The PDK used here is IHP SG13G2 with a modified .lib file: the timing, capacitance and power values were changed, while the .lef, .gds and wire RC files are unchanged. All results below are for the modified .lib, and differ from what the original PDK gives.

===== config.mk =====
export PLATFORM = ihp-sg13g2
export DESIGN_NAME = reset_sequencer
export DESIGN_NICKNAME = d
export VERILOG_FILES = /design/src/rtl/reset_sequencer.sv
export SDC_FILE = /design/constraint.sdc
export NUM_CORES = 1
export LEC_CHECK = 0
export BUFFER_PORTS_ARGS = -buffer_cell sg13g2_buf_2
export CORE_MARGIN = 25
export CORE_UTILIZATION = 53
export CTS_BUF_LIST = sg13g2_buf_8
export CTS_CLUSTER_SIZE = 4
export DETAILED_ROUTE_END_ITERATION = 6
export GPL_ROUTABILITY_DRIVEN = 0
export LIB_FILES = /design/modified/sg13g2_stdcell_typ_1p20V_25C.lib
export PLACE_DENSITY = 0.79
export SYNTH_ARGS = -nofsm -noshare
export SYNTH_HDL_FRONTEND = slang
export SYNTH_SLANG_ARGS = --single-unit

===== constraint.sdc =====
create_clock -name clk -period 0.9 [get_ports clk]
set_input_delay 0.18 -clock clk [delete_from_list [all_inputs] [get_ports clk]]
set_output_delay 0.18 -clock clk [all_outputs]
set_load 0.01 [all_outputs]

===== src/rtl/reset_sequencer.sv =====
// Staged reset release sequencer.
// Releases STAGES reset outputs one by one, GAP_CYCLES apart.
module reset_sequencer #(
   parameter int STAGES     = 3,
   parameter int GAP_CYCLES = 8
) (
   input  logic              clk,
   input  logic              rst_n,
   input  logic              boot_rst_i,
   output logic [STAGES-1:0] stage_rst_n_o,
   output logic              busy_o,
   output logic              seq_done_o,
   output logic [7:0]        reset_count_o
);

   typedef enum logic [1:0] {
      HOLD = 2'd0,
      GAP  = 2'd1,
      DONE = 2'd2
   } state_t;

   localparam logic [5:0] GAP_LAST = 6'(GAP_CYCLES - 1);
   localparam logic [2:0] LAST_IDX = 3'(STAGES - 1);

   state_t            state;
   logic [5:0]        gap_cnt;
   logic [2:0]        stage_idx;
   logic              boot_q;
   logic [STAGES-1:0] rel_mask;

   // One-hot mask of the stage released when the current gap expires
   always_comb begin
      rel_mask = '0;
      for (int i = 0; i < STAGES; i++) begin
         rel_mask[i] = (stage_idx == 3'(i));
      end
   end

   // Release FSM: boot reset wins in every state, then timed release
   always_ff @(posedge clk or negedge rst_n) begin
      if (!rst_n) begin
         state         <= HOLD;
         gap_cnt       <= '0;
         stage_idx     <= '0;
         stage_rst_n_o <= '0;
         busy_o        <= 1'b0;
         seq_done_o    <= 1'b0;
      end else if (boot_rst_i) begin
         state         <= HOLD;
         gap_cnt       <= '0;
         stage_idx     <= '0;
         stage_rst_n_o <= '0;
         busy_o        <= 1'b0;
         seq_done_o    <= 1'b0;
      end else begin
         case (state)
            HOLD: begin
               state         <= GAP;
               gap_cnt       <= '0;
               stage_idx     <= '0;
               stage_rst_n_o <= '0;
               busy_o        <= 1'b1;
               seq_done_o    <= 1'b0;
            end
            GAP: begin
               if (gap_cnt == GAP_LAST) begin
                  stage_rst_n_o <= stage_rst_n_o | rel_mask;
                  gap_cnt       <= '0;
                  stage_idx     <= stage_idx + 3'd1;
                  if (stage_idx == LAST_IDX) begin
                     state      <= DONE;
                     busy_o     <= 1'b0;
                     seq_done_o <= 1'b1;
                  end
               end else begin
                  gap_cnt <= gap_cnt + 6'd1;
               end
            end
            DONE: begin
               state <= DONE;
            end
            default: begin
               state         <= HOLD;
               gap_cnt       <= '0;
               stage_idx     <= '0;
               stage_rst_n_o <= '0;
               busy_o        <= 1'b0;
               seq_done_o    <= 1'b0;
            end
         endcase
      end
   end

   // Saturating count of boot reset rising edges
   always_ff @(posedge clk or negedge rst_n) begin
      if (!rst_n) begin
         boot_q        <= 1'b0;
         reset_count_o <= '0;
      end else begin
         boot_q <= boot_rst_i;
         if (boot_rst_i && !boot_q && reset_count_o != 8'hFF) begin
            reset_count_o <= reset_count_o + 8'd1;
         end
      end
   end

endmodule


===== ihp-sg13g2_excerpts/config.mk =====
# From ihp-sg13g2/config.mk (excerpt)
# A value set with ?= is a default, which the design's own settings replace.
export DONT_USE_CELLS += \
sg13g2_lgcp_1 \
sg13g2_sighold \
sg13g2_slgcp_1 \
sg13g2_dfrbp_2
export IO_PLACER_V ?= Metal2
export IO_PLACER_H ?= Metal3
export MIN_ROUTING_LAYER    ?= Metal2
export MAX_ROUTING_LAYER    ?= Metal5

===== ihp-sg13g2_excerpts/tech.lef =====
# From ihp-sg13g2/lef/sg13g2_tech.lef (excerpt)
LAYER Metal1
  TYPE ROUTING ;
  DIRECTION HORIZONTAL ;
  PITCH 0.42 ;
  WIDTH 0.16 ;
END Metal1
LAYER Metal2
  TYPE ROUTING ;
  DIRECTION VERTICAL ;
  PITCH 0.48 ;
  WIDTH 0.20 ;
END Metal2
LAYER Metal3
  TYPE ROUTING ;
  DIRECTION HORIZONTAL ;
  PITCH 0.42 ;
  WIDTH 0.20 ;
END Metal3
LAYER Metal4
  TYPE ROUTING ;
  DIRECTION VERTICAL ;
  PITCH 0.48 ;
  WIDTH 0.20 ;
END Metal4
LAYER Metal5
  TYPE ROUTING ;
  DIRECTION HORIZONTAL ;
  PITCH 0.42 ;
  WIDTH 0.20 ;
END Metal5
# From ihp-sg13g2/lef/sg13g2_stdcell.lef (excerpt)
SITE CoreSite
  CLASS CORE ;
  SIZE 0.48 BY 3.78 ;
END CoreSite

===== ihp-sg13g2_excerpts/setRC.tcl =====
# From ihp-sg13g2/setRC.tcl (excerpt)
# kohm/um and pF/um, for estimates until the routed wires are extracted.
set_layer_rc -layer Metal2 -resistance 2.53519E-03 -capacitance 1.69121E-04
set_layer_rc -layer Metal3 -resistance 1.54329E-03 -capacitance 1.82832E-04
set_layer_rc -layer Metal4 -resistance 6.31424E-04 -capacitance 1.66454E-04
set_layer_rc -layer Metal5 -resistance 6.84051E-04 -capacitance 8.57431E-05
set_wire_rc -signal -resistance 2.07259E-03 -capacitance 1.73072E-04
set_wire_rc -clock -resistance 2.48603E-03 -capacitance 1.44812E-04

===== ihp-sg13g2_excerpts/modified/cells.lib =====
/* Modified .lib (not the original IHP SG13G2 values) */
/* Excerpt of the modified library that the flow read. Cells: for some kinds of gate, the type with
   the most instances after synthesis of run 1. It also covers part of the worst setup path after
   synthesis of run 1. Some of that path's arcs have their delay table, with only the index points
   near the path's slews and loads. Where several tables fit an arc's edges, the slowest sets its
   delay; tables that set no delay on this path are left out. The other tables are samples, cut to
   their first index points. Everything else is left out. */
/* /design/modified/sg13g2_stdcell_typ_1p20V_25C.lib (modified) */
library (sg13g2_stdcell_typ_1p20V_25C) {
  delay_model : table_lookup;
  capacitive_load_unit (1,pf);
  leakage_power_unit : "1pW";
  time_unit : "1ns";
  voltage_unit : "1V";
  nom_voltage : 1.2;
  power_lut_template (POWER_7x7ds1) {
    variable_1 : input_transition_time;
    variable_2 : total_output_net_capacitance;
  }
  lu_table_template (TIMING_DELAY_7x7ds1) {
    variable_1 : input_net_transition;
    variable_2 : total_output_net_capacitance;
  }
  power_lut_template (passive_POWER_7x1ds1) {
    variable_1 : input_transition_time;
  }
  cell (sg13g2_a21o_1) {
    area : 12.7008;
    pin (X) {
      direction : "output";
      function : "((A1*A2)+B1)";
      timing () {
        related_pin : "B1";
        timing_sense : positive_unate;
        timing_type : combinational;
        when : "(A1 * !A2)";
        cell_rise (TIMING_DELAY_7x7ds1) {
          index_1 ("0.0186, 0.0966, 0.174");
          index_2 ("0.001, 0.0234");
          values ( \
            "0.0698199, 0.15732", \
            "0.114772, 0.204332", \
            "0.142824, 0.235464" \
          );
        }
      }
    }
    pin (A1) {
      direction : "input";
      capacitance : 0.00282628;
      rise_capacitance : 0.00281838;
      fall_capacitance : 0.0028342;
    }
    pin (A2) {
      direction : "input";
      capacitance : 0.00291963;
      rise_capacitance : 0.00296545;
      fall_capacitance : 0.00287381;
    }
    pin (B1) {
      direction : "input";
      capacitance : 0.0027369;
      rise_capacitance : 0.0028038;
      fall_capacitance : 0.00267;
    }
  }
  cell (sg13g2_a21oi_1) {
    area : 9.072;
    cell_leakage_power : 100.74;
    pin (Y) {
      direction : "output";
      function : "!((A1*A2)+B1)";
      internal_power () {
        related_pin : "B1";
        rise_power (POWER_7x7ds1) {
          index_1 ("0.0186, 0.0966");
          index_2 ("0.001, 0.0234, 0.039");
          values ( \
            "0.00134492, 0.00161325, 0.0015885", \
            "0.00130927, 0.00146401, 0.00149281" \
          );
        }
      }
    }
    pin (A1) {
      direction : "input";
      capacitance : 0.00313448;
      rise_capacitance : 0.00310536;
      fall_capacitance : 0.0031636;
    }
    pin (A2) {
      direction : "input";
      capacitance : 0.00317147;
      rise_capacitance : 0.00321965;
      fall_capacitance : 0.00312329;
    }
    pin (B1) {
      direction : "input";
      capacitance : 0.00299342;
      rise_capacitance : 0.00306675;
      fall_capacitance : 0.0029201;
    }
  }
  cell (sg13g2_and3_2) {
    area : 12.7008;
    pin (X) {
      direction : "output";
      function : "(A*B*C)";
      timing () {
        related_pin : "A";
        timing_sense : positive_unate;
        timing_type : combinational;
        cell_rise (TIMING_DELAY_7x7ds1) {
          index_1 ("0.0186, 0.0966");
          index_2 ("0.001, 0.0468, 0.078");
          values ( \
            "0.121024, 0.21669, 0.266125", \
            "0.158421, 0.254808, 0.303884" \
          );
        }
      }
    }
    pin (A) {
      direction : "input";
      capacitance : 0.0021202;
      rise_capacitance : 0.00211711;
      fall_capacitance : 0.0021233;
    }
    pin (B) {
      direction : "input";
      capacitance : 0.00209489;
      rise_capacitance : 0.00213379;
      fall_capacitance : 0.00205598;
    }
    pin (C) {
      direction : "input";
      capacitance : 0.00209811;
      rise_capacitance : 0.00214635;
      fall_capacitance : 0.00204987;
    }
  }
  cell (sg13g2_and4_1) {
    area : 14.5152;
    cell_leakage_power : 142.794;
    pin (X) {
      direction : "output";
      function : "(A*B*C*D)";
    }
    pin (A) {
      direction : "input";
      capacitance : 0.00196691;
      rise_capacitance : 0.00195581;
      fall_capacitance : 0.00197801;
    }
    pin (B) {
      direction : "input";
      capacitance : 0.00207151;
      rise_capacitance : 0.00210012;
      fall_capacitance : 0.00204289;
    }
    pin (C) {
      direction : "input";
      capacitance : 0.00206769;
      rise_capacitance : 0.00210403;
      fall_capacitance : 0.00203135;
    }
    pin (D) {
      direction : "input";
      capacitance : 0.00207429;
      rise_capacitance : 0.00211847;
      fall_capacitance : 0.00203011;
    }
  }
  cell (sg13g2_buf_1) {
    area : 7.2576;
    cell_leakage_power : 148.928;
    pin (X) {
      direction : "output";
      function : "A";
      timing () {
        related_pin : "A";
        timing_sense : positive_unate;
        timing_type : combinational;
        cell_rise (TIMING_DELAY_7x7ds1) {
          index_1 ("0.0186, 0.0966, 0.174");
          index_2 ("0.001, 0.0234");
          values ( \
            "0.054671, 0.126847", \
            "0.0912717, 0.164151", \
            "0.114167, 0.187857" \
          );
        }
      }
    }
    pin (A) {
      direction : "input";
      capacitance : 0.00183335;
      rise_capacitance : 0.00185711;
      fall_capacitance : 0.00180958;
    }
  }
  cell (sg13g2_dfrbpq_1) {
    area : 48.9888;
    cell_leakage_power : 622.83;
    pin (Q) {
      direction : "output";
      function : "IQ";
      timing () {
        related_pin : "CLK";
        timing_sense : non_unate;
        timing_type : rising_edge;
        cell_rise (TIMING_DELAY_7x7ds1) {
          index_1 ("0.0186, 0.0966, 0.174");
          index_2 ("0.001, 0.0234");
          values ( \
            "0.14537, 0.206047", \
            "0.180311, 0.241523", \
            "0.204183, 0.265283" \
          );
        }
      }
    }
    pin (CLK) {
      direction : "input";
      capacitance : 0.00213265;
      rise_capacitance : 0.0022864;
      fall_capacitance : 0.00195328;
      internal_power () {
        rise_power (passive_POWER_7x1ds1) {
          index_1 ("0.0186, 0.0966");
          values ( \
            "0.00706995, 0.00682272" \
          );
        }
      }
    }
    pin (D) {
      direction : "input";
      capacitance : 0.00109311;
      rise_capacitance : 0.00108534;
      fall_capacitance : 0.00110088;
    }
    pin (RESET_B) {
      direction : "input";
      capacitance : 0.00391673;
      rise_capacitance : 0.00392437;
      fall_capacitance : 0.00391035;
    }
    ff (IQ,IQN) {
      clear : "RESET_B'";
      clocked_on : "CLK";
      next_state : "D";
    }
  }
  cell (sg13g2_inv_1) {
    area : 5.4432;
    cell_leakage_power : 73.0837;
    pin (Y) {
      direction : "output";
      function : "!(A)";
      timing () {
        related_pin : "A";
        timing_sense : negative_unate;
        timing_type : combinational;
        cell_rise (TIMING_DELAY_7x7ds1) {
          index_1 ("0.0186, 0.0966, 0.174");
          index_2 ("0.001, 0.0234, 0.039");
          values ( \
            "0.0308471, 0.127345, 0.192206", \
            "0.0597501, 0.191068, 0.258513", \
            "0.074189, 0.241545, 0.316856" \
          );
        }
      }
    }
    pin (A) {
      direction : "input";
      capacitance : 0.00209324;
      rise_capacitance : 0.00213102;
      fall_capacitance : 0.00205547;
    }
  }
  cell (sg13g2_mux2_1) {
    area : 18.144;
    cell_leakage_power : 339.948;
    pin (X) {
      direction : "output";
      function : "(!S*A0)+(S*A1)";
      timing () {
        related_pin : "A0";
        timing_sense : positive_unate;
        timing_type : combinational;
        cell_rise (TIMING_DELAY_7x7ds1) {
          index_1 ("0.0186, 0.0966");
          index_2 ("0.001, 0.0234");
          values ( \
            "0.0925374, 0.175255", \
            "0.134134, 0.217242" \
          );
        }
      }
    }
    pin (A0) {
      direction : "input";
      capacitance : 0.00222444;
      rise_capacitance : 0.00225841;
      fall_capacitance : 0.00219046;
    }
    pin (A1) {
      direction : "input";
      capacitance : 0.00230769;
      rise_capacitance : 0.00234152;
      fall_capacitance : 0.00227386;
    }
    pin (S) {
      direction : "input";
      capacitance : 0.00404025;
      rise_capacitance : 0.00407727;
      fall_capacitance : 0.00400322;
    }
  }
  cell (sg13g2_nand2_1) {
    area : 7.2576;
    cell_leakage_power : 71.4961;
    pin (Y) {
      direction : "output";
      function : "!(A*B)";
    }
    pin (A) {
      direction : "input";
      capacitance : 0.00227988;
      rise_capacitance : 0.00231284;
      fall_capacitance : 0.00224693;
    }
    pin (B) {
      direction : "input";
      capacitance : 0.00235271;
      rise_capacitance : 0.00244586;
      fall_capacitance : 0.00225956;
    }
  }
  cell (sg13g2_nand4_1) {
    area : 10.8864;
    pin (Y) {
      direction : "output";
      function : "!(A*B*C*D)";
      timing () {
        related_pin : "C";
        timing_sense : negative_unate;
        timing_type : combinational;
        cell_fall (TIMING_DELAY_7x7ds1) {
          index_1 ("0.0186, 0.0966");
          index_2 ("0.001, 0.0234, 0.039");
          values ( \
            "0.084733, 0.275112, 0.406194", \
            "0.112179, 0.307199, 0.438728" \
          );
        }
      }
    }
    pin (A) {
      direction : "input";
      capacitance : 0.00226811;
      rise_capacitance : 0.00229295;
      fall_capacitance : 0.00224327;
    }
    pin (B) {
      direction : "input";
      capacitance : 0.00237817;
      rise_capacitance : 0.00245451;
      fall_capacitance : 0.00230182;
    }
    pin (C) {
      direction : "input";
      capacitance : 0.00239297;
      rise_capacitance : 0.00247935;
      fall_capacitance : 0.00230658;
    }
    pin (D) {
      direction : "input";
      capacitance : 0.00236948;
      rise_capacitance : 0.0024658;
      fall_capacitance : 0.00227316;
    }
  }
  cell (sg13g2_nor2_1) {
    area : 7.2576;
    cell_leakage_power : 101.167;
    pin (Y) {
      direction : "output";
      function : "!(A+B)";
      internal_power () {
        related_pin : "B";
        rise_power (POWER_7x7ds1) {
          index_1 ("0.0186, 0.0966");
          index_2 ("0.001, 0.0234");
          values ( \
            "0.00171762, 0.00203889", \
            "0.00165348, 0.00184412" \
          );
        }
      }
    }
    pin (A) {
      direction : "input";
      capacitance : 0.00316231;
      rise_capacitance : 0.00313267;
      fall_capacitance : 0.00319195;
    }
    pin (B) {
      direction : "input";
      capacitance : 0.00303582;
      rise_capacitance : 0.00311248;
      fall_capacitance : 0.00295915;
    }
  }
  cell (sg13g2_nor4_2) {
    area : 21.7728;
    pin (Y) {
      direction : "output";
      function : "!(A+B+C+D)";
      timing () {
        related_pin : "C";
        timing_sense : negative_unate;
        timing_type : combinational;
        cell_rise (TIMING_DELAY_7x7ds1) {
          index_1 ("0.0966, 0.174, 0.3294");
          index_2 ("0.001, 0.0468");
          values ( \
            "0.117468, 0.400482", \
            "0.133702, 0.425255", \
            "0.156985, 0.475454" \
          );
        }
      }
    }
    pin (A) {
      direction : "input";
      capacitance : 0.00598924;
      rise_capacitance : 0.00592004;
      fall_capacitance : 0.00605842;
    }
    pin (B) {
      direction : "input";
      capacitance : 0.00594585;
      rise_capacitance : 0.0059278;
      fall_capacitance : 0.00596388;
    }
    pin (C) {
      direction : "input";
      capacitance : 0.00589894;
      rise_capacitance : 0.00592816;
      fall_capacitance : 0.00586973;
    }
    pin (D) {
      direction : "input";
      capacitance : 0.00575533;
      rise_capacitance : 0.00594743;
      fall_capacitance : 0.00556323;
    }
  }
  cell (sg13g2_o21ai_1) {
    area : 9.072;
    cell_leakage_power : 149.435;
    pin (Y) {
      direction : "output";
      function : "!((A1+A2)*B1)";
      timing () {
        related_pin : "A1";
        timing_sense : negative_unate;
        timing_type : combinational;
        cell_rise (TIMING_DELAY_7x7ds1) {
          index_1 ("0.0186, 0.0966");
          index_2 ("0.001, 0.0234, 0.039");
          values ( \
            "0.0795414, 0.266116, 0.393871", \
            "0.113464, 0.304678, 0.43277" \
          );
        }
      }
    }
    pin (A1) {
      direction : "input";
      capacitance : 0.0028321;
      rise_capacitance : 0.00290991;
      fall_capacitance : 0.00275429;
    }
    pin (A2) {
      direction : "input";
      capacitance : 0.0028061;
      rise_capacitance : 0.00296313;
      fall_capacitance : 0.00264907;
    }
    pin (B1) {
      direction : "input";
      capacitance : 0.00269609;
      rise_capacitance : 0.00277168;
      fall_capacitance : 0.0026205;
    }
  }
  cell (sg13g2_or4_1) {
    area : 14.5152;
    cell_leakage_power : 96.805;
    pin (X) {
      direction : "output";
      function : "(A+B+C+D)";
      timing () {
        related_pin : "A";
        timing_sense : positive_unate;
        timing_type : combinational;
        cell_rise (TIMING_DELAY_7x7ds1) {
          index_1 ("0.0186, 0.0966");
          index_2 ("0.001, 0.0234");
          values ( \
            "0.0763315, 0.155026", \
            "0.125012, 0.203533" \
          );
        }
      }
    }
    pin (A) {
      direction : "input";
      capacitance : 0.00258785;
      rise_capacitance : 0.00260102;
      fall_capacitance : 0.00257468;
    }
    pin (B) {
      direction : "input";
      capacitance : 0.00249715;
      rise_capacitance : 0.00253225;
      fall_capacitance : 0.00246206;
    }
    pin (C) {
      direction : "input";
      capacitance : 0.00246439;
      rise_capacitance : 0.00251537;
      fall_capacitance : 0.00241342;
    }
    pin (D) {
      direction : "input";
      capacitance : 0.00238229;
      rise_capacitance : 0.00248657;
      fall_capacitance : 0.00227801;
    }
  }
  cell (sg13g2_xor2_1) {
    area : 14.5152;
    cell_leakage_power : 279.074;
    pin (X) {
      direction : "output";
      function : "(A^B)";
      timing () {
        related_pin : "A";
        timing_sense : non_unate;
        timing_type : combinational;
        cell_rise (TIMING_DELAY_7x7ds1) {
          index_1 ("0.0186, 0.0966, 0.174");
          index_2 ("0.001, 0.0234");
          values ( \
            "0.0575517, 0.186854", \
            "0.0855928, 0.219292", \
            "0.102753, 0.246597" \
          );
        }
      }
    }
    pin (A) {
      direction : "input";
      capacitance : 0.00465367;
      rise_capacitance : 0.00470906;
      fall_capacitance : 0.00459827;
    }
    pin (B) {
      direction : "input";
      capacitance : 0.00415984;
      rise_capacitance : 0.00422558;
      fall_capacitance : 0.0040941;
    }
  }
}

# results with the modified .lib
Use of the excerpt's cells after synthesis of run 1 --
Cells by type:
- dfrbpq_1 | number 25, total area 1224.7 µm²
- nor2_1 | number 15, total area 108.9 µm²
- a21oi_1 | number 11, total area 99.8 µm²
- nand2_1 | number 11, total area 79.8 µm²
- o21ai_1 | number 9, total area 81.6 µm²
- inv_1 | number 6, total area 32.7 µm²
- mux2_1 | number 5, total area 90.7 µm²
- xor2_1 | number 4, total area 58.1 µm²
- a21o_1 | number 4, total area 50.8 µm²
- nand4_1 | number 3, total area 32.7 µm²
- and4_1 | number 2, total area 29.0 µm²
- nor4_2 | number 1, total area 21.8 µm²
- or4_1 | number 1, total area 14.5 µm²
- and3_2 | number 1, total area 12.7 µm²
- buf_1 | number 1, total area 7.3 µm²
- types not in the excerpt (11) | number 25, total area 255.7 µm²
- all cells | number 124, total area 2200.8 µm²

Slew, load and delay along the worst setup path after synthesis of run 1 --
OpenSTA, ideal clock, no wires.
Launch: path type reg2reg, clock arrival at the launching flip-flop 0.0000 ns
Arc by arc:
- dfrbpq_1 | pins CLK -> Q, transitions rise -> rise, input transition 0.0000 ns, fanout 7, output load 0.0196 pF, cell delay 0.1874 ns
- and3_2 | pins A -> X, transitions rise -> rise, input transition 0.0825 ns, fanout 5, output load 0.0128 pF, cell delay 0.1765 ns
- nand4_1 | pins C -> Y, transitions rise -> fall, input transition 0.0577 ns, fanout 4, output load 0.0136 pF, cell delay 0.2066 ns
- nor4_2 | pins C -> Y, transitions fall -> rise, input transition 0.1975 ns, fanout 2, output load 0.0056 pF, cell delay 0.1670 ns
- a21o_1 | pins B1 -> X, transitions rise -> rise, input transition 0.1298 ns, fanout 1, output load 0.0011 pF, cell delay 0.1271 ns
At the end point: arrival time 0.8646 ns, data required time 0.7892 ns, path slack -0.0754 ns

# results with the modified .lib
==> results of run 1 <==
## cell usage after synthesis (2+ instances only)
cell and instances:
a21o_1 4, a21oi_1 11, a22oi_1 3, and3_1 2
and4_1 2, dfrbpq_1 25, inv_1 6, mux2_1 5
nand2_1 11, nand2b_1 6, nand3_1 4, nand4_1 3
nor2_1 15, nor2b_1 3, nor3_1 2, o21ai_1 9
xor2_1 4
## registers in the layout, summed over array words and instances, names as in the netlist
name and cells:
stage_idx 3, busy_o 1, boot_q 1, gap_cnt 6, state 2, seq_done_o 1
stage_rst_n_o 3, reset_count_o 8
## stage by stage
step / util / total power, W / area (sq um)
floorplan: - / 0.00130 / 2210
global placement: 0.669 / 0.00146 / 2580
detailed placement: 0.669 / 0.00148 / 2580
CTS: 0.708 / 0.00201 / 2730
global route: 0.738 / 0.00209 / 2850
finish: 0.738 / 0.00198 / 2850
## worst max-delay path: cells and delay by family (launching register included)
kind,cells,cell delay [ns]
buffers and inverters,1,0.13
AOI/OAI and AO/OA,1,0.12
and+or+nand+nor,3,0.46
DFF,1,0.18
## layout make-up
class                           instances  share of cell area
Sequential cell                        25               0.433
Multi-Input combinational cell         92               0.343
Timing Repair Buffer                   55               0.165
Clock buffer                            5              0.0414
Inverter                                6              0.0115
Clock inverter                          3             0.00573
## cells by family (layout without fill, tap and decap cells)
kind of cell              after synthesis  in the layout  synth area share
DFF                                    25             25             0.557
muxes                                   5              5            0.0412
xor gates and xnor gates                5              5            0.0330
AOI/OAI and AO/OA                      27             27             0.120
buffers and inverters                   7             69            0.0181
and+or+nand+nor                        55             55             0.231
## worst min-delay path by stage
stage,start,endpoint,cells past startpoint
finish,rst_n,reset_count_o[0]$_DFFE_PN0P_,1
global route,rst_n,reset_count_o[0]$_DFFE_PN0P_,1
CTS,rst_n,reset_count_o[1]$_DFFE_PN0P_,1
detailed placement,stage_rst_n_o[0]$_DFFE_PN0P_,stage_rst_n_o[0]$_DFFE_PN0P_,2
global placement,stage_rst_n_o[0]$_DFFE_PN0P_,stage_rst_n_o[0]$_DFFE_PN0P_,2
floorplan,boot_rst_i,boot_q$_DFF_PN0_,0
## layer usage
layer,wire length [microns],up-vias,GRT usage
Metal1,-,576,-
Metal2,2220,488,0.105
Metal3,1690,36,0.0661
Metal4,117,0,0
Metal5,0,-,0
## timing repair
| item | CTS | global route |
|---|---|---|
| endpoints found under the setup margin | 8 | 15 |
| gates resized for setup | 1 | 13 |
| hold buffers | 0 | 0 |
| setup buffers | 2 | 5 |
| endpoints found under the hold margin | 0 | 0 |
| pin swaps | 8 | 19 |
## report_power, final
group | switching (W) | internal [W]
sequential | 0.0000641 | 0.00108
clock | 0.000226 | 0.000291
combinational | 0.000185 | 0.000133
total | 0.000475 | 0.00151
==> run_results.csv, run 1 <==
group,metric,value,unit
outcome,outcome,"complete, but fails checks",
outcome,violations,"negative setup slack",
sta,rsz0062_at_grt,"true",
layout,final_common_cell,"buf_1",
die,die_y,114,microns
setup_path,r2r-start,"gap_cnt[3]$_DFFE_PN0P_",
layout,area_growth,29.4,%
global_routing,grt_max_degree,9,
layout,nNetsFinal,188,
clock_tree,cts_buffers,5,
route,vias,1100,
route,initialDrtViolationCount,101,
global_routing,antenna_found_initial,0,
setup_path,cp-endpoint,"state[1]$_DFFE_PN0P_",
route,wirelength,4030,microns
placed_design,dpl.hpwl,2840,microns
placed_design,port-buffer-count,15,
setup_path,slowest_delay,0.26,ns
die,num_io_pins,16,
global_routing,grt_pass1_wl,6020,microns
layout,diodes,0,
clock_tree,cts_root_buf,"buf_8",
clock_tree,clk_pin_slew,0.03,ns
power_and_ir_drop,p_per_area,696,nW/um^2
sta,setup_slack,-0.124,ns
clock_tree,h-tree-depth,2,
die,initial_utilization,0.570,
setup_path,startpoint_type,"register",
layout,drive_gt1_frac,0.237,
synthesis,yosysWarnings,1,
setup_path,cp-end-kind,"register",
clock_tree,clockBufferDepth,2,
setup_path,critPathSlowestCell,"or4_1",
global_routing,grtUsageTotal,0.0416,
sta,fin_crit,1.02,ns
sta,setup_tns,-0.486,ns
layout,ff_latch_area,1230,sq um
layout,layout_common_cells,"buf_1 (32), buf_2 (21), dfrbpq_1 (20), nor2_1 (15), nand2_1 (11)",
sta,setup_viol,8,
synthesis,synth_ff_type,"dfrbpq_1",
hold_path,hp-class,"input pin to async pin",
route,detail_route.vias_per_cell,5.91,
setup_path,cp.required,0.92,ns
setup_path,r2r_end,"state[1]$_DFFE_PN0P_",
synthesis,yosysTopAreaCell,"dfrbpq_1",
setup_path,r2r_slack,-0.12,ns
layout,fin_cells,186,
placed_design,post-place-cells,171,
sta,drv_slew,0,
placed_design,place_ws,-0.0852,ns
die,rows,16,
sta,tightest_slew,0.225,ns
run,maxCapViolCount,0,
power_and_ir_drop,ir_worst_vdd,3.88,mV
clock_tree,cts_tree,"built",
synthesis,yosys_register_bits,25,
route,ant_nets,0,
synthesis,synth_area_per_cell,17.7,sq um
layout,fill_cells,146,
clock_tree,clock_latency,0.15,ns
sta,fin_skew,0.00159,ns
layout,multiInputGateArea,978,sq um
setup_path,path_max_fanout,4,
sta,hold_violations,0,
die,die_w,114,microns
synthesis,syn-cell-area,2200,sq um
clock_tree,clock-sinks,25,
setup_path,critical_path_arrival,1.05,ns
sta,min_period_over_period,1.14,
sta,holdWs,0.265,ns
synthesis,yosysSeqAreaShare,0.557,
route,wl_per_cell,21.6,microns
route,drt_drc_violations_left,0,
synthesis,synth.area.top_cells,"dfrbpq_1 (56%), nor2_1 (4.9%), a21oi_1 (4.5%)",
route,dr.pass1.iters,4,
setup_path,critical_path_class,"register to register",
sta,slew_headroom,0.910,
setup_path,worst-r2r-cell-count,5,
die,well_tap_count,0,
synthesis,synth_fp_nets,127,
power_and_ir_drop,p_leak,91.5,nW
synthesis,synthDistinctLibCells,26,
setup_path,worstSetupStartpoint,"gap_cnt[3]$_DFFE_PN0P_",
die,core_area,3860,sq um
global_routing,overflow,0,
synthesis,syn_inst,124,
die,dieArea,13100,sq um
sta,fmax,976,MHz
sta,drv_fanout,0,
global_routing,grt_pass1_vias,1061,
setup_path,worstPathCellList,"nor3_2 -> buf_2 -> nand2_1 -> or4_1 -> a21oi_2",
synthesis,synth_top_cell_area_share,0.557,
No activity file was read; power rests on OpenSTA's default activity.
==> inputs of run 2 (changes only) <==
--- a/config.mk
+++ b/config.mk
@@ -6,14 +6,15 @@
 export NUM_CORES = 1
 export LEC_CHECK = 0
 export BUFFER_PORTS_ARGS = -buffer_cell sg13g2_buf_2
+export CORE_ASPECT_RATIO = 0.9
 export CORE_MARGIN = 25
-export CORE_UTILIZATION = 53
+export CORE_UTILIZATION = 30
 export CTS_BUF_LIST = sg13g2_buf_8
-export CTS_CLUSTER_SIZE = 4
+export CTS_CLUSTER_SIZE = 6
 export DETAILED_ROUTE_END_ITERATION = 6
 export GPL_ROUTABILITY_DRIVEN = 0
 export LIB_FILES = /design/modified/sg13g2_stdcell_typ_1p20V_25C.lib
-export PLACE_DENSITY = 0.79
+export SLEW_MARGIN = 10
 export SYNTH_ARGS = -nofsm -noshare
 export SYNTH_HDL_FRONTEND = slang
 export SYNTH_SLANG_ARGS = --single-unit
# results with the modified .lib
==> run_results.csv, run 2 (synthesis results as in run 1) <==
group,metric,value,unit
die,die_y,131,microns
route,drt_drc_violations_left,0,
setup_path,path_buf_inv,2,
sta,drv_fanout,0,
global_routing,grt_max_degree,9,
global_routing,grt_pass1_vias,1082,
sta,tightest_slew,0.245,ns
route,metal3WireLength,1620,microns
setup_path,worstPathCellList,"buf_2 -> and4_1 -> buf_1 -> xor2_1 -> a22oi_1 -> nor2_1",
placed_design,dpl.hpwl,3200,microns
clock_tree,cts_buffers,5,
layout,largest-register,"reset_count_o",
power_and_ir_drop,power.switching,0.000496,W
route,initialDrtViolationCount,31,
die,rows,21,
outcome,outcome,"complete, but fails checks",
power_and_ir_drop,internal_power,0.00152,W
clock_tree,clockBufferDepth,2,
global_routing,grt_pass1_wl,6650,microns
sta,setup_viol,8,
power_and_ir_drop,pwr-share-clk,0.259,
sta,holdWs,0.227,ns
route,vias,1072,
route,detail_route.vias_per_cell,5.89,
sta,setup_slack,-0.109,ns
global_routing,grtUsageTotal,0.0316,
layout,final_util,0.399,
layout,ff_latch_area,1240,sq um
die,initial_utilization,0.309,
sta,slew_headroom,0.902,
run,maxCapViolCount,0,
layout,largest_reg_flops,8,
layout,drive_gt1_frac,0.231,
route,ant_nets,0,
clock_tree,cts_tree,"built",
clock_tree,clock_latency,0.15,ns
setup_path,critPathSlowestCell,"and4_1",
die,core_area,7130,sq um
sta,fin_crit,1.01,ns
clock_tree,ctsHoldBuffers,0,
layout,largest_registers,"reset_count_o: 8 flops, gap_cnt: 6 flops",
route,wirelength,4160,microns
setup_path,cp.required,0.93,ns
sta,min_period_over_period,1.12,
setup_path,critical_path_arrival,1.04,ns
power_and_ir_drop,p_per_area,708,nW/um^2
route,wl_per_cell,22.9,microns
power_and_ir_drop,swShare,0.246,
layout,layout_common_cells,"buf_1 (29), dfrbpq_1 (18), buf_2 (17), nor2_1 (15)",
global_routing,antenna_found_initial,0,
layout,nNetsFinal,184,
placed_design,port-buffer-count,15,
sta,fmax,991,MHz
outcome,violations,"negative setup slack",
route,drt-metal2-wl,2470,microns
hold_path,hp-class,"input pin to async pin",
setup_path,crit_family,"simple AND/OR/NAND/NOR gates",
route,metal4_length,71,microns
die,die_w,140,microns
die,well_tap_count,0,
layout,multiInputGateArea,958,sq um
layout,area_growth,29.3,%
power_and_ir_drop,p_leak,279,nW
sta,drv_slew,0,
sta,hold_violations,0,
power_and_ir_drop,combinationalPowerShare,0.164,
setup_path,path_max_fanout,4,
clock_tree,cts_root_buf,"buf_8",
route,dr.pass1.iters,4,
setup_path,startpoint_type,"register",
clock_tree,clk_pin_slew,0.03,ns
setup_path,critical_path_class,"register to register",
sta,rsz0062_at_grt,"true",
clock_tree,h-tree-depth,2,
global_routing,overflow,0,
setup_path,slowest_delay,0.21,ns
die,num_io_pins,16,
die,dieArea,18400,sq um
layout,fill_cells,450,
clock_tree,clock-sinks,25,
power_and_ir_drop,ir_worst_vdd,5.38,mV
sta,fin_skew,0.00118,ns
setup_path,cp-end-kind,"register",
layout,diodes,0,
power_and_ir_drop,p_seq_frac,0.577,
layout,final_common_cell,"buf_1",
[run 2: cell types whose count changed in the layout (fill, tap and decap cells not counted), moves of 2 or more]
cell      change
dfrbpq_1      -2
buf_1         -3
dfrbpq_2      +2
buf_2         -4
a21oi_1       +3
a21oi_2       -3
buf_8         +3
[run 2: metrics by stage]
step	instance area (sq um)	total power [W]	std cells	TNS (ns)	setup slack [ns]
2_1_floorplan	2210	0.00130	124	-0.100	-0.0500
3_3_place_gp	2570	0.00146	169	-0.162	-0.0521
3_5_place_dp	2570	0.00148	169	-0.513	-0.0934
4_1_cts	2740	0.00202	177	-0.349	-0.0700
5_1_grt	2840	0.00214	182	-1.25	-0.131
6_report	2840	0.00202	182	-0.448	-0.109
[run 2: final cells by class]
cell class,count,share of cell area
Multi-Input combinational cell,92,0.337
Timing Repair Buffer,51,0.170
Sequential cell,25,0.435
Inverter,6,0.0115
Clock inverter,3,0.00574
Clock buffer,5,0.0415
[run 2: final timing paths]
kind / start / end / slack, ns / cells after the start
max: gap_cnt[3]$_DFFE_PN0P_ / gap_cnt[4]$_DFFE_PN0P_ / -0.11 / 6
min: rst_n / boot_q$_DFF_PN0_ / 0.23 / 1
max reg2reg: gap_cnt[3]$_DFFE_PN0P_ / gap_cnt[4]$_DFFE_PN0P_ / -0.11 / 6
min reg2reg: stage_rst_n_o[0]$_DFFE_PN0P_ / stage_rst_n_o[0]$_DFFE_PN0P_ / 0.28 / 2
max in group asynchronous: rst_n / gap_cnt[5]$_DFFE_PN0P_ / 0.37 / 2
min in group clk: stage_rst_n_o[0]$_DFFE_PN0P_ / stage_rst_n_o[0]$_DFFE_PN0P_ / 0.28 / 2
[run 2: layer usage]
metal,share of wire,track usage,vias to the layer above
Metal1,-,-,567
Metal2,0.59,0.0846,479
Metal3,0.39,0.0462,26
Metal4,0.017,0,0
Metal5,0,0,-
[run 2: power groups by stage]
stage	Sequential, W	Combinational (W)	Clock [W]
global route	0.00118	0.000384	0.000583
finish	0.00116	0.000331	0.000522
global placement	0.00115	0.000307	0
detailed placement	0.00116	0.000323	0
CTS	0.00116	0.000330	0.000535
floorplan	0.00120	0.000103	0
[run 2: what timing repair did]
action	CTS	global route
resized for setup	2	11
pin swaps	6	7
setup buffers	0	5
endpoints found under the setup margin	9	18
==> inputs of run 3 (changes only) <==
--- a/config.mk
+++ b/config.mk
@@ -14,7 +14,8 @@
 export DETAILED_ROUTE_END_ITERATION = 6
 export GPL_ROUTABILITY_DRIVEN = 0
 export LIB_FILES = /design/modified/sg13g2_stdcell_typ_1p20V_25C.lib
-export SLEW_MARGIN = 10
+export SLEW_MARGIN = 20
 export SYNTH_ARGS = -nofsm -noshare
 export SYNTH_HDL_FRONTEND = slang
 export SYNTH_SLANG_ARGS = --single-unit
+export TNS_END_PERCENT = 10
# results with the modified .lib
==> run_results.csv, run 3 (synthesis results as in run 1) <==
group,metric,value,unit
outcome,outcome,"complete, but fails checks",
outcome,violations,"negative setup slack",
layout,fill_cells,456,
die,core_area,7130,sq um
setup_path,r2r_slack,-0.06,ns
global_routing,antenna_found_initial,0,
sta,fin_crit,0.959,ns
sta,setup_viol,8,
route,metal3WireLength,1600,microns
route,ant_nets,0,
die,dieArea,18400,sq um
clock_tree,h-tree-depth,2,
die,num_io_pins,16,
setup_path,worstPathCellList,"and3_2 -> nand4_1 -> nor4_2 -> a21o_1",
clock_tree,cts_tree,"built",
route,vias,1045,
sta,holdWs,0.229,ns
placed_design,post-place-cells,169,
die,die_w,140,microns
hold_path,hp-class,"input pin to async pin",
layout,drive_gt1_frac,0.226,
layout,layout_common_cells,"buf_1 (26), dfrbpq_1 (19), buf_2 (19), nor2_1 (15), nand2_1 (10)",
layout,largest_reg_flops,8,
setup_path,path_max_fanout,2,
run,maxCapViolCount,0,
route,metal4_length,38,microns
placed_design,port-buffer-count,15,
layout,nNetsFinal,179,
route,wl_per_cell,22.8,microns
layout,largest_registers,"reset_count_o: 8 flops, gap_cnt: 6 flops",
sta,min_period_over_period,1.07,
layout,diodes,0,
setup_path,cp-end-kind,"register",
clock_tree,cts_buffers,5,
setup_path,critical_path_class,"register to register",
route,dr.pass1.iters,4,
setup_path,slowest_delay,0.21,ns
sta,drv_fanout,0,
route,initialDrtViolationCount,37,
clock_tree,cts_root_buf,"buf_8",
route,wirelength,4040,microns
sta,hold_violations,0,
setup_path,cp.required,0.94,ns
power_and_ir_drop,p_leak,281,nW
route,detail_route.vias_per_cell,5.90,
global_routing,grt_pass1_wl,6600,microns
setup_path,critPathSlowestCell,"nor4_2",
layout,final_common_cell,"buf_1",
clock_tree,clk_pin_slew,0.03,ns
sta,drv_slew,0,
sta,rsz0062_at_grt,"true",
global_routing,grt_pass1_vias,1081,
route,drt-metal2-wl,2400,microns
clock_tree,ctsHoldBuffers,0,
sta,fmax,1040,MHz
clock_tree,clockBufferDepth,2,
layout,largest-register,"reset_count_o",
power_and_ir_drop,ir_worst_vdd,4.86,mV
route,drt_drc_violations_left,0,
die,die_y,131,microns
die,well_tap_count,0,
power_and_ir_drop,p_per_area,726,nW/um^2
die,initial_utilization,0.309,
sta,slew_headroom,0.901,
global_routing,grt_max_degree,9,
route,top_layer_used,"Metal4",
sta,tightest_slew,0.248,ns
clock_tree,clock-sinks,25,
layout,area_growth,24.8,%
placed_design,dpl.hpwl,3200,microns
sta,setup_slack,-0.0593,ns
die,rows,21,
sta,fin_skew,0.00107,ns
layout,fin_cells,177,
global_routing,grtUsageTotal,0.0314,
setup_path,critical_path_arrival,1.00,ns
clock_tree,clock_latency,0.15,ns
setup_path,startpoint_type,"register",
global_routing,overflow,0,
run 3: cell types whose count changed in the layout (fill, tap and decap cells not counted):
cell	delta
and4_1	-1
and4_2	+1
buf_1	-3
buf_2	+2
buf_8	-4
dfrbpq_1	+1
dfrbpq_2	-1
run 3: critical path, delay by kind of cell (launching register included):
family	cells	cell delay [ns]
flops	1	0.17
compound gates	1	0.14
simple gates	3	0.53
run 3: layout make-up:
type,count,area [sq um],share of cell area
Clock buffer,5,118,0.0429
Clock inverter,3,16.3,0.00594
Inverter,6,32.7,0.0119
Multi-Input combinational cell,92,960,0.349
Sequential cell,25,1240,0.450
Timing Repair Buffer,46,385,0.140
run 3: path summary, 6_finish.rpt:
path / start / cells after the start / endpoint
worst max-delay path: gap_cnt[2]$_DFFE_PN0P_ / 4 / seq_done_o$_DFFE_PN0P_
worst min-delay path: rst_n / 1 / boot_q$_DFF_PN0_
worst max register to register: gap_cnt[2]$_DFFE_PN0P_ / 4 / seq_done_o$_DFFE_PN0P_
worst min register to register: stage_rst_n_o[0]$_DFFE_PN0P_ / 2 / stage_rst_n_o[0]$_DFFE_PN0P_
max in group asynchronous: rst_n / 2 / gap_cnt[5]$_DFFE_PN0P_
min in group clk: stage_rst_n_o[0]$_DFFE_PN0P_ / 2 / stage_rst_n_o[0]$_DFFE_PN0P_
run 3: stage by stage:
stage	worst slack, ns	TNS (ns)	cell area (sq um)	utilization	power [W]
after floorplan	-0.0500	-0.100	2210	-	0.00130
after global placement	-0.0521	-0.162	2570	0.361	0.00146
after detailed placement	-0.0934	-0.513	2570	0.361	0.00148
after CTS	-0.0700	-0.350	2710	0.380	0.00202
after global routing	-0.126	-1.18	2750	0.386	0.00212
final	-0.0593	-0.290	2750	0.386	0.00199
run 3: timing repair:
item,4_1_cts,5_1_grt
endpoints found under the setup margin,9,18
pin swaps,3,6
resized for setup,0,7
gates cloned,0,0
setup buffers,0,0
run 3: routing by layer:
| layer | global-route usage | vias up |
|---|---|---|
| Metal1 | - | 557 |
| Metal2 | 0.0836 | 476 |
| Metal3 | 0.0462 | 12 |
| Metal4 | 0 | 0 |
| Metal5 | 0 | - |
run 3: power by group:
part	switching, W	total [W]	internal, W
clock	0.000230	0.000521	0.000291
sequential	0.0000731	0.00116	0.00109
combinational	0.000186	0.000315	0.000129
